**config.mk**
```make
export PLATFORM = asap7
export DESIGN_NAME = mem_bus_arbiter
export DESIGN_NICKNAME = d
export VERILOG_FILES = /design/src/rtl/mem_bus_arbiter.sv
export SDC_FILE = /design/constraint.sdc
export NUM_CORES = 1
export LEC_CHECK = 0
export ABC_AREA = 1
export ABC_CLOCK_PERIOD_IN_PS = 1060
export BUFFER_PORTS_ARGS = -buffer_cell BUFx2_ASAP7_75t_R
export CORE_MARGIN = 0.75
export CORE_UTILIZATION = 56
export CORNER = WC
export DETAILED_ROUTE_END_ITERATION = 10
export PLACE_DENSITY = 0.9
export SLEW_MARGIN = 20
export SYNTH_ARGS = -nofsm -noshare
export SYNTH_HDL_FRONTEND = slang
export SYNTH_SLANG_ARGS = --single-unit
```
**constraint.sdc**
```tcl
# times in ps, capacitances in fF
create_clock -name clk -period 1060 [get_ports clk]
set_input_delay 318 -clock clk [delete_from_list [all_inputs] [get_ports clk]]
set_output_delay 318 -clock clk [all_outputs]
set_load 2 [all_outputs]
```
**src/rtl/mem_bus_arbiter.sv**
```systemverilog
// Round-robin arbiter sharing one memory port between the CPU bus and a DMA port.
// One transaction per grant, fixed wait states, one-cycle ack per requester.
module mem_bus_arbiter #(
    parameter int unsigned ADDR_W      = 13,
    parameter int unsigned DATA_W      = 8,
    parameter int unsigned WAIT_CYCLES = 1
) (
    input  logic              clk,
    input  logic              rst_n,
    input  logic              cpu_req,
    input  logic              cpu_wr,
    input  logic [ADDR_W-1:0] cpu_addr,
    input  logic [DATA_W-1:0] cpu_wdata,
    output logic [DATA_W-1:0] cpu_rdata,
    output logic              cpu_ack,
    input  logic              dma_req,
    input  logic              dma_wr,
    input  logic [ADDR_W-1:0] dma_addr,
    input  logic [DATA_W-1:0] dma_wdata,
    output logic [DATA_W-1:0] dma_rdata,
    output logic              dma_ack,
    output logic [ADDR_W-1:0] mem_addr,
    output logic              mem_rd,
    output logic              mem_wr,
    output logic [DATA_W-1:0] mem_wdata,
    input  logic [DATA_W-1:0] mem_rdata,
    output logic              owner,
    output logic              busy
);

    typedef enum logic [1:0] {
        IDLE   = 2'd0,
        ACCESS = 2'd1,
        DONE   = 2'd2
    } state_t;

    state_t            state_q, state_d;
    logic [3:0]        cnt_q, cnt_d;
    logic              wr_q, wr_d;
    logic [ADDR_W-1:0] addr_q, addr_d;
    logic [DATA_W-1:0] wdata_q, wdata_d;
    logic              owner_q, owner_d;
    logic              last_q, last_d;
    logic [DATA_W-1:0] cpu_rdata_q, cpu_rdata_d;
    logic [DATA_W-1:0] dma_rdata_q, dma_rdata_d;
    logic              pick_dma;
    logic              in_acc;

    // DMA wins only when alone or when the CPU had the last grant
    assign pick_dma = dma_req & (~cpu_req | ~last_q);

    always_comb begin
        state_d     = state_q;
        cnt_d       = cnt_q;
        wr_d        = wr_q;
        addr_d      = addr_q;
        wdata_d     = wdata_q;
        owner_d     = owner_q;
        last_d      = last_q;
        cpu_rdata_d = cpu_rdata_q;
        dma_rdata_d = dma_rdata_q;
        unique case (state_q)
            IDLE: begin
                if (cpu_req | dma_req) begin
                    state_d = ACCESS;
                    cnt_d   = 4'(WAIT_CYCLES);
                    owner_d = pick_dma;
                    last_d  = pick_dma;
                    wr_d    = pick_dma ? dma_wr : cpu_wr;
                    addr_d  = pick_dma ? dma_addr : cpu_addr;
                    wdata_d = pick_dma ? dma_wdata : cpu_wdata;
                end
            end
            ACCESS: begin
                if (cnt_q == 4'd0) begin
                    state_d = DONE;
                    if (!wr_q) begin
                        if (owner_q) dma_rdata_d = mem_rdata;
                        else         cpu_rdata_d = mem_rdata;
                    end
                end else begin
                    cnt_d = cnt_q - 4'd1;
                end
            end
            DONE: begin
                state_d = IDLE;
            end
            default: begin
                state_d = IDLE;
            end
        endcase
    end

    always_ff @(posedge clk or negedge rst_n) begin
        if (!rst_n) begin
            state_q     <= IDLE;
            cnt_q       <= 4'd0;
            wr_q        <= 1'b0;
            addr_q      <= '0;
            wdata_q     <= '0;
            owner_q     <= 1'b0;
            last_q      <= 1'b1;
            cpu_rdata_q <= '0;
            dma_rdata_q <= '0;
        end else begin
            state_q     <= state_d;
            cnt_q       <= cnt_d;
            wr_q        <= wr_d;
            addr_q      <= addr_d;
            wdata_q     <= wdata_d;
            owner_q     <= owner_d;
            last_q      <= last_d;
            cpu_rdata_q <= cpu_rdata_d;
            dma_rdata_q <= dma_rdata_d;
        end
    end

    // Strobes decode straight from the state flop so reset drops them at once
    assign in_acc    = (state_q == ACCESS);
    assign mem_rd    = in_acc & ~wr_q;
    assign mem_wr    = in_acc & wr_q;
    assign mem_addr  = in_acc ? addr_q : '0;
    assign mem_wdata = in_acc ? wdata_q : '0;
    assign cpu_ack   = (state_q == DONE) & ~owner_q;
    assign dma_ack   = (state_q == DONE) & owner_q;
    assign busy      = (state_q == ACCESS) | (state_q == DONE);
    assign owner     = owner_q;
    assign cpu_rdata = cpu_rdata_q;
    assign dma_rdata = dma_rdata_q;

endmodule

```
Word-level counts from Yosys, hierarchy flattened

Index checks and enable logic that the tools add are counted.

Register bits after elaboration: 46
Output and inout bits: 43

Bitwise logic cells: 12
Add/sub/neg operators: 1
Muxes and demuxes: 11
Reduce and logical (&&, ||, !) cells: 8
Eq/ne operators: 5

Operators by type and width:

| operator            | count |
|---|---|
| $mux 13             | 2 |
| $mux 8              | 2 |
| $mux 4              | 2 |
| $pmux 4 s2          | 1 |
| $reduce_and 4->1    | 2 |
| $and 1x1->1         | 5 |
| $logic_not 4->1     | 1 |
| $mux 2              | 2 |
| $ne 2x2->1 const B  | 2 |
| $not 1->1           | 4 |
| $pmux 2 s2          | 1 |
| $reduce_and 2->1    | 2 |
| $sub 4x1->4 const B | 1 |
| $or 1x1->1          | 3 |
| $reduce_and 3->1    | 1 |
| $eq 2x1->1 const B  | 1 |
| $eq 2x2->1 const B  | 1 |
| $logic_not 2->1     | 1 |
| $ne 2x1->1 const B  | 1 |
| $reduce_bool 2->1   | 1 |
| $mux 1              | 1 |

Depth between registers and ports, before layout

Gate-level depths: netlist (run 1).

Depth in word-level cells: 4
Gate-level depth with buffers: 7

Worst setup path before layout (run 1)

OpenSTA, ideal clock, no wires.

Path type: reg2out
From: register state_q[0]
To: output mem_addr[0]
Setup slack: 425.8 ps
Arrival: 316.2 ps
Cell stages (with the launch flop): 5
Buffers on the path: 1
Required time: 742.0 ps
Path through: DFFASRHQNx1 -> NOR2x2 -> INVx1 -> BUFx3 -> NOR2x1

Word-level cells in the longest chain between the ends: 2

Ends and longest elaborated chain:

| item                     | line | source |
|---|---|---|
| start: declaration       | 37   | `state_t state_q, state_d;` |
| start signal: assignment | 106  | `state_q <= state_d;` |
| $eq 2x1->1               | 119  | `assign in_acc = (state_q == ACCESS);` |
| $mux 13                  | 122  | `assign mem_addr = in_acc ? addr_q : '0;` |
| end: declaration         | 22   | `output logic [ADDR_W-1:0] mem_addr,` |

Every way passes these cells.

Final worst setup path (run 1)

From: register owner_q, in the netlist owner
To: output cpu_ack

Word-level cells in the longest chain between the ends: 2

Ends and longest elaborated chain:

| item                     | line | source |
|---|---|---|
| start: declaration       | 42   | `logic owner_q, owner_d;` |
| start signal: assignment | 111  | `owner_q <= owner_d;` |
| $not 1->1                | 124  | `assign cpu_ack = (state_q == DONE) & ~owner_q;` |
| $and 1x1->1              | 124  |  |
| end: declaration         | 15   | `output logic cpu_ack,` |

Every way passes these cells.

==> run metrics, run 1 <==
Netlist Area Pre-Place=about 38 µm²; post-CTS setup buffers=0; Ports=99; Tot Pwr=0.245 mW; nets@finish=448; crit share post-route=0.773; M2 Wirelength=between 200 and 250 µm; DRT iter0 DRCs=37; vias per cell=6.14; share of cells above drive strength 1=0.318; TNS Setup=0 ps; die area=around 95 µm²; WP buf/inv=2; multi-input logic area=17.4 µm²; CTS H-tree lvls=2; Clock Latency Late Sink=83 ps; register area share after synthesis=0.458; fmax=1220 MHz; setup violators final=0; Worst Hold Class=reg -> reg; CP top delay family=buffers and inverters; clock buffer depth=2; Post-DP Area=47.7 µm²; power density cells=5060 nW/µm²; grt ovf=0; core area=66.5 µm²; CP Cell Sequence=INVx1 > NOR2x1 > BUFx2; Port Buffer Count=98; Final Slew Violations=0; Inst Count DP=about 450; Max Cap Violations=0; largest net degree at the start of global routing=30; # rows=30; Die Y=9.75 µm; Wirelength per Cell=1.58 µm; Arrival @ worst endpoint=501 ps; detailed placement HPWL=566 µm; final wirelength=714 µm; RSZ-0062 raised after global routing=false; max incr delay on CP=177 ps; register area=roughly 17 µm²; starting density of the core=0.573; Worst Setup SP=owner$_DFFE_PN0P_; M3 wire length=350 µm; worst reg2reg startpoint=state_q[0]$_DFFE_PN0P_; post-cts resize count=0; # DRC=0; Worst slew margin=0.339; outcome=completed; number of global-route vias before repair=roughly 2,800; critical path's slowest cell=DFFASRHQNx1; Distinct cells, synth=21; most frequent cells in the layout=BUFx2, OAI21x1, NOR2x1, DFFASRHQNx1, TIEHIx1; Reg clk slew, reported paths=64 ps; #FFs+latches synth=46; Synth Instances=254; first-pass GRT wire length=~1200 µm; LEAKAGE=414 nW; Routed Antenna Nets=0; M4 Routed Length=81 µm; Fill cells=336; Fin. Hold Viols=0; CP Capture Type=output port; leading cell type in the layout, fill and taps excluded=BUFx2; gpl congestion=between 0.5 and 0.6; Max Clock Skew=around 7.9 ps; Die X=9.75 µm; Max VDD drop=about 0.0014 V; vias=2,783; Util after Layout=0.728; Final Critical Period=just over 800 ps; Non-Filler Instances=453; min-delay src=cnt_q[3]$_DFFE_PN0P_; Post-Syn Area per Cell=0.150 µm²; CTS Buf Count=5; total track usage=0.0982; hold buffers post-CTS=0; CTS tree=built; fin area=approximately 48 µm²; critical path peak fanout=12; CP Data Required Time=742 ps; Startpoint Class=flip-flop; Yosys Warn Count=1; drt pass-1 iters=3; Slew @ Worst Pin=212 ps; clock root cell=BUFx2; crit path kind=reg -> out; clk sinks=46; n_diodes=0; Area growth syn-to-layout=27.0%
[cell type report]
class                   count  share of cell area
multi-input cells         155               0.360
flip-flops and latches     46               0.360
repair buffers            101               0.152
inverters                  37              0.0358
clock buffers               6              0.0111
clock inverters             2             0.00301
tie cells                  46              0.0416
well taps                  60              0.0361
[cells in the mapped netlist (all sizes together)]
library cell,number,share of area
AO21,5,0.011
INV,37,0.045
BUF,15,0.039
DFFASRHQN,46,0.46
OAI22,22,0.084
AND2,2,0.0046
NOR3,1,0.0077
OR2,1,0.0023
OAI21,57,0.17
NAND2,10,0.029
TIEHI,1,0.0011
AOI21,3,0.0092
NOR2,48,0.11
OA21,2,0.0054
NAND3,4,0.017
[worst paths after layout]
path | endpoint | cells past startpoint | slack, ps
worst max-delay path | cpu_ack | 3 | 241
worst min-delay path | cnt_q[3]$_DFFE_PN0P_ | 1 | 83
worst min register to register | cnt_q[3]$_DFFE_PN0P_ | 1 | 83
worst max register to register | wdata_q[6]$_DFFE_PN0P_ | 5 | 545
max in group asynchronous | last_q$_DFFE_PN1P_ | 2 | 602
min in group asynchronous | addr_q[5]$_DFFE_PN0P_ | 1 | 248
[where the power goes]
group	internal (mW)	switching (mW)
Clock	0.00696	0.0128
Sequential	0.0697	0.0165
Combinational	0.0537	0.0850
[cell families (layout without fill, tap and decap cells)]
kind of cell           after synthesis  in the layout  share of synthesized area
buffers and inverters               52            146                     0.0845
AO/OA/AOI/OAI                       89             89                      0.285
other                                1             46                    0.00115
AND/OR/NAND/NOR                     66             66                      0.172
flip-flops                          46             46                      0.458
[sequential cells by signal (all words and copies together), names as in the netlist]
signal / cells
cnt_q: 4
wr_q: 1
state_q: 2
owner: 1
dma_rdata: 8
wdata_q: 8
last_q: 1
cpu_rdata: 8
addr_q: 13
[worst register-to-register path, stage by stage (launching register included)]
cell	delay, ps
DFFASRHQNx1	145
NAND2x2	30
AOI21x1	92
BUFx3	133
OAI21x1	54
OAI22x1	28
[per-stage QoR]
step           setup WS [ps]  hold WS, ps
5_1_grt                  216         83.7
3_5_place_dp             343         83.8
6_report                 241         82.6
2_1_floorplan            426         79.4
3_3_place_gp             351         82.1
4_1_cts                  236         82.1
[layer usage]
| layer | track usage | share of wire | vias to the layer above |
|---|---|---|---|
| M7 | 0 | 0 | - |
| M6 | 0 | 0 | 0 |
| M5 | 0.0455 | 0.048 | 0 |
| M4 | 0.0414 | 0.11 | 49 |
| M3 | 0.194 | 0.49 | 203 |
| M2 | 0.201 | 0.35 | 1478 |
| M1 | - | - | 1053 |
Note: power is estimated with default switching activity, not from simulation.
==> run 2, diff against run 1 <==
--- a/config.mk
+++ b/config.mk
@@ -6,13 +6,13 @@
 export NUM_CORES = 1
 export LEC_CHECK = 0
 export ABC_AREA = 1
-export ABC_CLOCK_PERIOD_IN_PS = 1060
+export ABC_CLOCK_PERIOD_IN_PS = 839
 export BUFFER_PORTS_ARGS = -buffer_cell BUFx2_ASAP7_75t_R
 export CORE_MARGIN = 0.75
-export CORE_UTILIZATION = 56
+export CORE_UTILIZATION = 52
 export CORNER = WC
 export DETAILED_ROUTE_END_ITERATION = 10
-export PLACE_DENSITY = 0.9
+export PLACE_DENSITY = 0.85
 export SLEW_MARGIN = 20
 export SYNTH_ARGS = -nofsm -noshare
 export SYNTH_HDL_FRONTEND = slang
==> constraint.sdc (replaced) <==
# times in ps, capacitances in fF
create_clock -name clk -period 839 [get_ports clk]
set_input_delay 251.7 -clock clk [delete_from_list [all_inputs] [get_ports clk]]
set_output_delay 251.7 -clock clk [all_outputs]
set_load 2 [all_outputs]
==> run 2 against run 1 <==
Net effect:
- register-to-register slack lost 160 ps
- clock power grew 27%
- worst setup slack lost 130 ps
- flip-flop and latch count is the same
- wire length grew 1.1%
- clock-buffer cell count is the same
- core utilization shrank 4.9 points
- clock skew grew 1.1 ps
- largest power group unchanged
==> run metrics, run 2 (same netlist as run 1, synthesis figures left out) <==
outcome=completed; Die X=10.1 µm (+3.2%); Port Buffer Count=98 (unchanged); number of global-route vias before repair=2,752 (-2.2%); Die Y=10.1 µm (+3.2%); LEAKAGE=415 nW (+0.21%); first-pass GRT wire length=1170 µm (-4.7%); number of flip-flops in the largest register=13 (unchanged); post-cts resize count=0 (unchanged); vias per cell=6.07 (-1.2%); post-CTS setup buffers=0 (unchanged); Max VDD drop=0.00202 V (+41%); M3 wire length=349 µm (-0.29%); largest net degree at the start of global routing=46 (+53%); Worst slew margin=0.347 (+0.00878); # DRC=0 (unchanged); most frequent cells in the layout=BUFx2, OAI21x1, NOR2x1, DFFASRHQNx1, TIEHIx1; M2 Wirelength=232 µm (-6.5%); hold buffers post-CTS=0 (unchanged); CP Data Required Time=587 ps (-155 ps); Final Slew Violations=0 (unchanged); Tot Pwr=0.310 mW (+27%); nets@finish=448 (unchanged); leading cell type in the layout, fill and taps excluded=BUFx2; drt pass-1 iters=3 (unchanged); detailed placement HPWL=564 µm (-0.39%); Max Cap Violations=0 (unchanged); final wirelength=722 µm (+1.1%); Reg clk slew, reported paths=63 ps (about the same); Max Clock Skew=9.08 ps (+1.14 ps); Post-DP Area=47.8 µm² (+0.18%); Slew @ Worst Pin=209 ps (-2.81 ps); setup violators final=0 (unchanged); Arrival @ worst endpoint=479 ps (-22 ps); gpl congestion=0.529 (-2.1%); Clock Latency Late Sink=83 ps (about the same); core area=71.4 µm² (+7.4%); crit share post-route=0.871; vias=2,762 (-0.75%); clock root cell=BUFx2; fin area=48.5 µm² (+0.18%); Area growth syn-to-layout=27.3%; CP Capture Type=output port; RSZ-0062 raised after global routing=false; hold path depth=1 (unchanged); Util after Layout=0.679 (-0.0490); crit path kind=reg -> out; clock buffer depth=2 (unchanged); clk sinks=46 (unchanged); total track usage=0.0901 (-0.00805); power density cells=6390 nW/µm² (+26%); starting density of the core=0.534 (-0.0396); R2R depth=7 (+2); DRT iter0 DRCs=41 (+11%); n_diodes=0 (unchanged); Routed Antenna Nets=0 (unchanged); M4 Routed Length=74 µm (-8.6%); Final Critical Period=roughly 730 ps; share of cells above drive strength 1=0.318 (unchanged); critical path peak fanout=24 (+12); Ports=99 (unchanged); grt ovf=0 (unchanged); # rows=31 (+3.3%); TNS Setup=0 ps (unchanged); CTS Buf Count=5 (unchanged); fmax=1370 MHz; Startpoint Class=flip-flop; Worst Hold Class=reg -> reg; CTS H-tree lvls=2 (unchanged); Fin. Hold Viols=0 (unchanged); Wirelength per Cell=1.59 µm (+0.68%); die area=101 µm² (+6.5%); CTS tree=built; Largest Register=addr_q
## run 2: stage by stage
| step | instances | setup WS (ps) | hold WS (ps) |
|---|---|---|---|
| 3_3_place_gp | 447 | 215 | 82.7 |
| 5_1_grt | 455 | 82.5 | 84.0 |
| 3_5_place_dp | 447 | 208 | 83.4 |
| 2_1_floorplan | 299 | 271 | 79.4 |
| 6_report | 455 | 108 | 80.8 |
| 4_1_cts | 455 | 105 | 81.2 |
## run 2: critical path, stage by stage, from the launching register on
cell	delay, ps
DFFASRHQNx1	145
NOR2x2	56
INVx2	104
NOR2x1	43
BUFx2	44
## run 2: worst paths after layout
check,end,slack (ps),from
hold reg to reg,wr_q$_DFFE_PN0P_,81,wr_q$_DFFE_PN0P_
setup / recovery,mem_addr[8],108,state_q[0]$_DFFE_PN0P_
max in group asynchronous,addr_q[10]$_DFFE_PN0P_,487,rst_n
setup reg to reg,cnt_q[1]$_DFFE_PN0P_,386,state_q[0]$_DFFE_PN0P_
hold / removal,wr_q$_DFFE_PN0P_,81,wr_q$_DFFE_PN0P_
min in group asynchronous,addr_q[7]$_DFFE_PN0P_,177,rst_n
## run 2: per-layer routing
metal / vias to the layer above / GRT usage
M5: 2 / 0.0504
M6: 0 / 0
M3: 185 / 0.182
M2: 1448 / 0.184
M4: 74 / 0.0280
M7: - / 0
M1: 1053 / -
## run 2: area by class of cell
type / count / area, µm²
clock buffers: 6 / 0.539
clock inverters: 2 / 0.146
fillers: 399 / 22.9
inverters: 37 / 1.74
multi-input cells: 155 / 17.4
flip-flops and latches: 46 / 17.4
well taps: 62 / 1.81
tie cells: 46 / 2.01
repair buffers: 101 / 7.41
## run 2: report_power, final
part | switching, mW | internal [mW]
clock network | 0.0163 | 0.00880
logic | 0.107 | 0.0685
registers | 0.0209 | 0.0880
total | 0.144 | 0.165
==> run 3, diff against run 2 <==
==> constraint.sdc (replaced) <==
# times in ps, capacitances in fF
create_clock -name clk -period 839 [get_ports clk]
set_input_delay 251.7 -clock clk [delete_from_list [all_inputs] [get_ports clk]]
set_output_delay 251.7 -clock clk [all_outputs]
set_load 1 [all_outputs]
==> run 3 against run 2 <==
Net effect:
- final cell count stayed put
- worst setup slack got worse by 6.0 ps
- wire length increased by 1.2%
- worst hold slack got worse by 0.17 ps
- combinational power fell by 6%
- critical endpoint is now mem_addr[0]
==> run metrics, run 3 (same netlist as run 1, synthesis figures left out) <==
Startpoint Class=flip-flop; first-pass GRT wire length=1200 µm (+2.5%); Slew @ Worst Pin=211 ps (+2.03 ps); CP Cell Sequence=NOR2x2 > INVx2 > NOR2x1 > BUFx2; WP buf/inv=2 (unchanged); n_diodes=0 (unchanged); Routed Antenna Nets=0 (unchanged); post-CTS setup buffers=0 (unchanged); CTS tree=built; setup violators final=0 (unchanged); leading cell type in the layout, fill and taps excluded=BUFx2; gpl congestion=0.529 (unchanged); Worst Hold Class=reg -> reg; Post-DP Area=47.8 µm² (unchanged); Net Switching=0.135 mW (-6.3%); drt pass-1 iters=4 (+1); Port Buffer Count=98 (unchanged); Pint=0.166 mW (+0.58%); CTS Buf Count=5 (unchanged); Max Clock Skew=8.53 ps (-0.546 ps); Final Slew Violations=0 (unchanged); power density cells=6220 nW/µm² (-2.7%); outcome=completed; die area=101 µm² (unchanged); number of flip-flops in the largest register=13 (unchanged); fmax=1360 MHz (-0.81%); Die Y=10.1 µm (unchanged); starting density of the core=0.534 (unchanged); share of cells above drive strength 1=0.318 (unchanged); Clock power frac=0.089 (+0.008); DRT iter0 DRCs=34 (-17%); clock buffer depth=2 (unchanged); max incr delay on CP=145 ps (about the same); Worst slew margin=0.341 (-0.00636); vias=2,772 (+0.36%); Final Critical Period=737 ps (+5.96 ps); # rows=31 (unchanged); hold buffers post-CTS=0 (unchanged); Comb power frac=0.550 (-0.018); number of global-route vias before repair=2,797 (+1.6%); grt ovf=0 (unchanged); Inst Count DP=447 (unchanged); # DRC=0 (unchanged); core area=71.4 µm² (unchanged); Wirelength per Cell=1.61 µm (+1.2%); Non-Filler Instances=455 (unchanged); clk sinks=46 (unchanged); Reg clk slew, reported paths=66 ps (+3 ps); crit path kind=reg -> out; RSZ-0062 raised after global routing=false; CP Data Required Time=587 ps (about the same); Arrival @ worst endpoint=485 ps (+6 ps); Tot Pwr=0.302 mW (-2.6%); CP Capture Type=output port; critical path peak fanout=24 (unchanged); CP top delay family=buffers and inverters; final setup margin=102 ps (-5.96 ps); vias per cell=6.09 (+0.36%); post-cts resize count=0 (unchanged); Fin. Hold Viols=0 (unchanged); clock root cell=BUFx2; Die X=10.1 µm (unchanged); Reg power frac=0.361 (+0.009); Util after Layout=0.680 (+0.00102); critical path's slowest cell=DFFASRHQNx1; fin area=48.6 µm² (+0.15%); detailed placement HPWL=566 µm (+0.32%); CTS H-tree lvls=2 (unchanged); most frequent cells in the layout=BUFx2, OAI21x1, NOR2x1, DFFASRHQNx1, TIEHIx1; total track usage=0.0926 (+0.00247); Ports=99 (unchanged); Max Cap Violations=0 (unchanged); worst hold slack=80.6 ps (-0.169 ps); setup slack at placement=210 ps (+2.16 ps); Area growth syn-to-layout=27.5%; Largest Register=addr_q; final wirelength=731 µm (+1.2%); nets@finish=448 (unchanged); sw frac=0.448 (-0.0175); TNS Setup=0 ps (unchanged); largest net degree at the start of global routing=46 (unchanged); crit share post-route=0.878 (+0.00710); Clock Latency Late Sink=85 ps (+2 ps); LEAKAGE=417 nW (+0.48%); Max VDD drop=0.00245 V (+21%)
## run 3: worst register-to-register path, delay by kind of cell (launching register included)
family / cells / stage delay [ps]
AO/OA/AOI/OAI: 2 / 41
buffers and inverters: 3 / 173
flip-flops: 1 / 145
AND/OR/NAND/NOR: 2 / 69
## run 3: worst paths after layout
| path | slack (ps) | endpoint | cells after the start | start |
|---|---|---|---|---|
| max | 102 | mem_addr[0] | 4 | state_q[0]$_DFFE_PN0P_ |
| min | 81 | wr_q$_DFFE_PN0P_ | 1 | wr_q$_DFFE_PN0P_ |
| max reg2reg | 386 | cnt_q[2]$_DFFE_PN0P_ | 7 | state_q[0]$_DFFE_PN0P_ |
| min reg2reg | 81 | wr_q$_DFFE_PN0P_ | 1 | wr_q$_DFFE_PN0P_ |
| max in group asynchronous | 493 | addr_q[8]$_DFFE_PN0P_ | 2 | rst_n |
| min in group asynchronous | 176 | addr_q[7]$_DFFE_PN0P_ | 1 | rst_n |
## run 3: final cells by class
| class | count | area, µm² |
|---|---|---|
| fillers | 389 | 22.8 |
| clock buffers | 6 | 0.569 |
| inverters | 37 | 1.74 |
| clock inverters | 2 | 0.190 |
| tie cells | 46 | 2.01 |
| well taps | 62 | 1.81 |
| repair buffers | 101 | 7.41 |
| flip-flops and latches | 46 | 17.4 |
| multi-input cells | 155 | 17.4 |
## run 3: per-layer routing
layer	global-route usage	wire length (µm)	up-vias
M1	-	-	1053
M2	0.185	238	1465
M3	0.195	368	175
M4	0.0256	68	75
M5	0.0478	55	4
M6	0	0	0
M7	0	0	-
## run 3: power by group through the flow
stage | logic (mW) | clock network, mW | registers [mW]
global placement | 0.164 | 0 | 0.110
CTS | 0.167 | 0.0273 | 0.109
floorplan | 0.133 | 0 | 0.106
finish | 0.166 | 0.0270 | 0.109
detailed placement | 0.167 | 0 | 0.111
global route | 0.176 | 0.0288 | 0.111
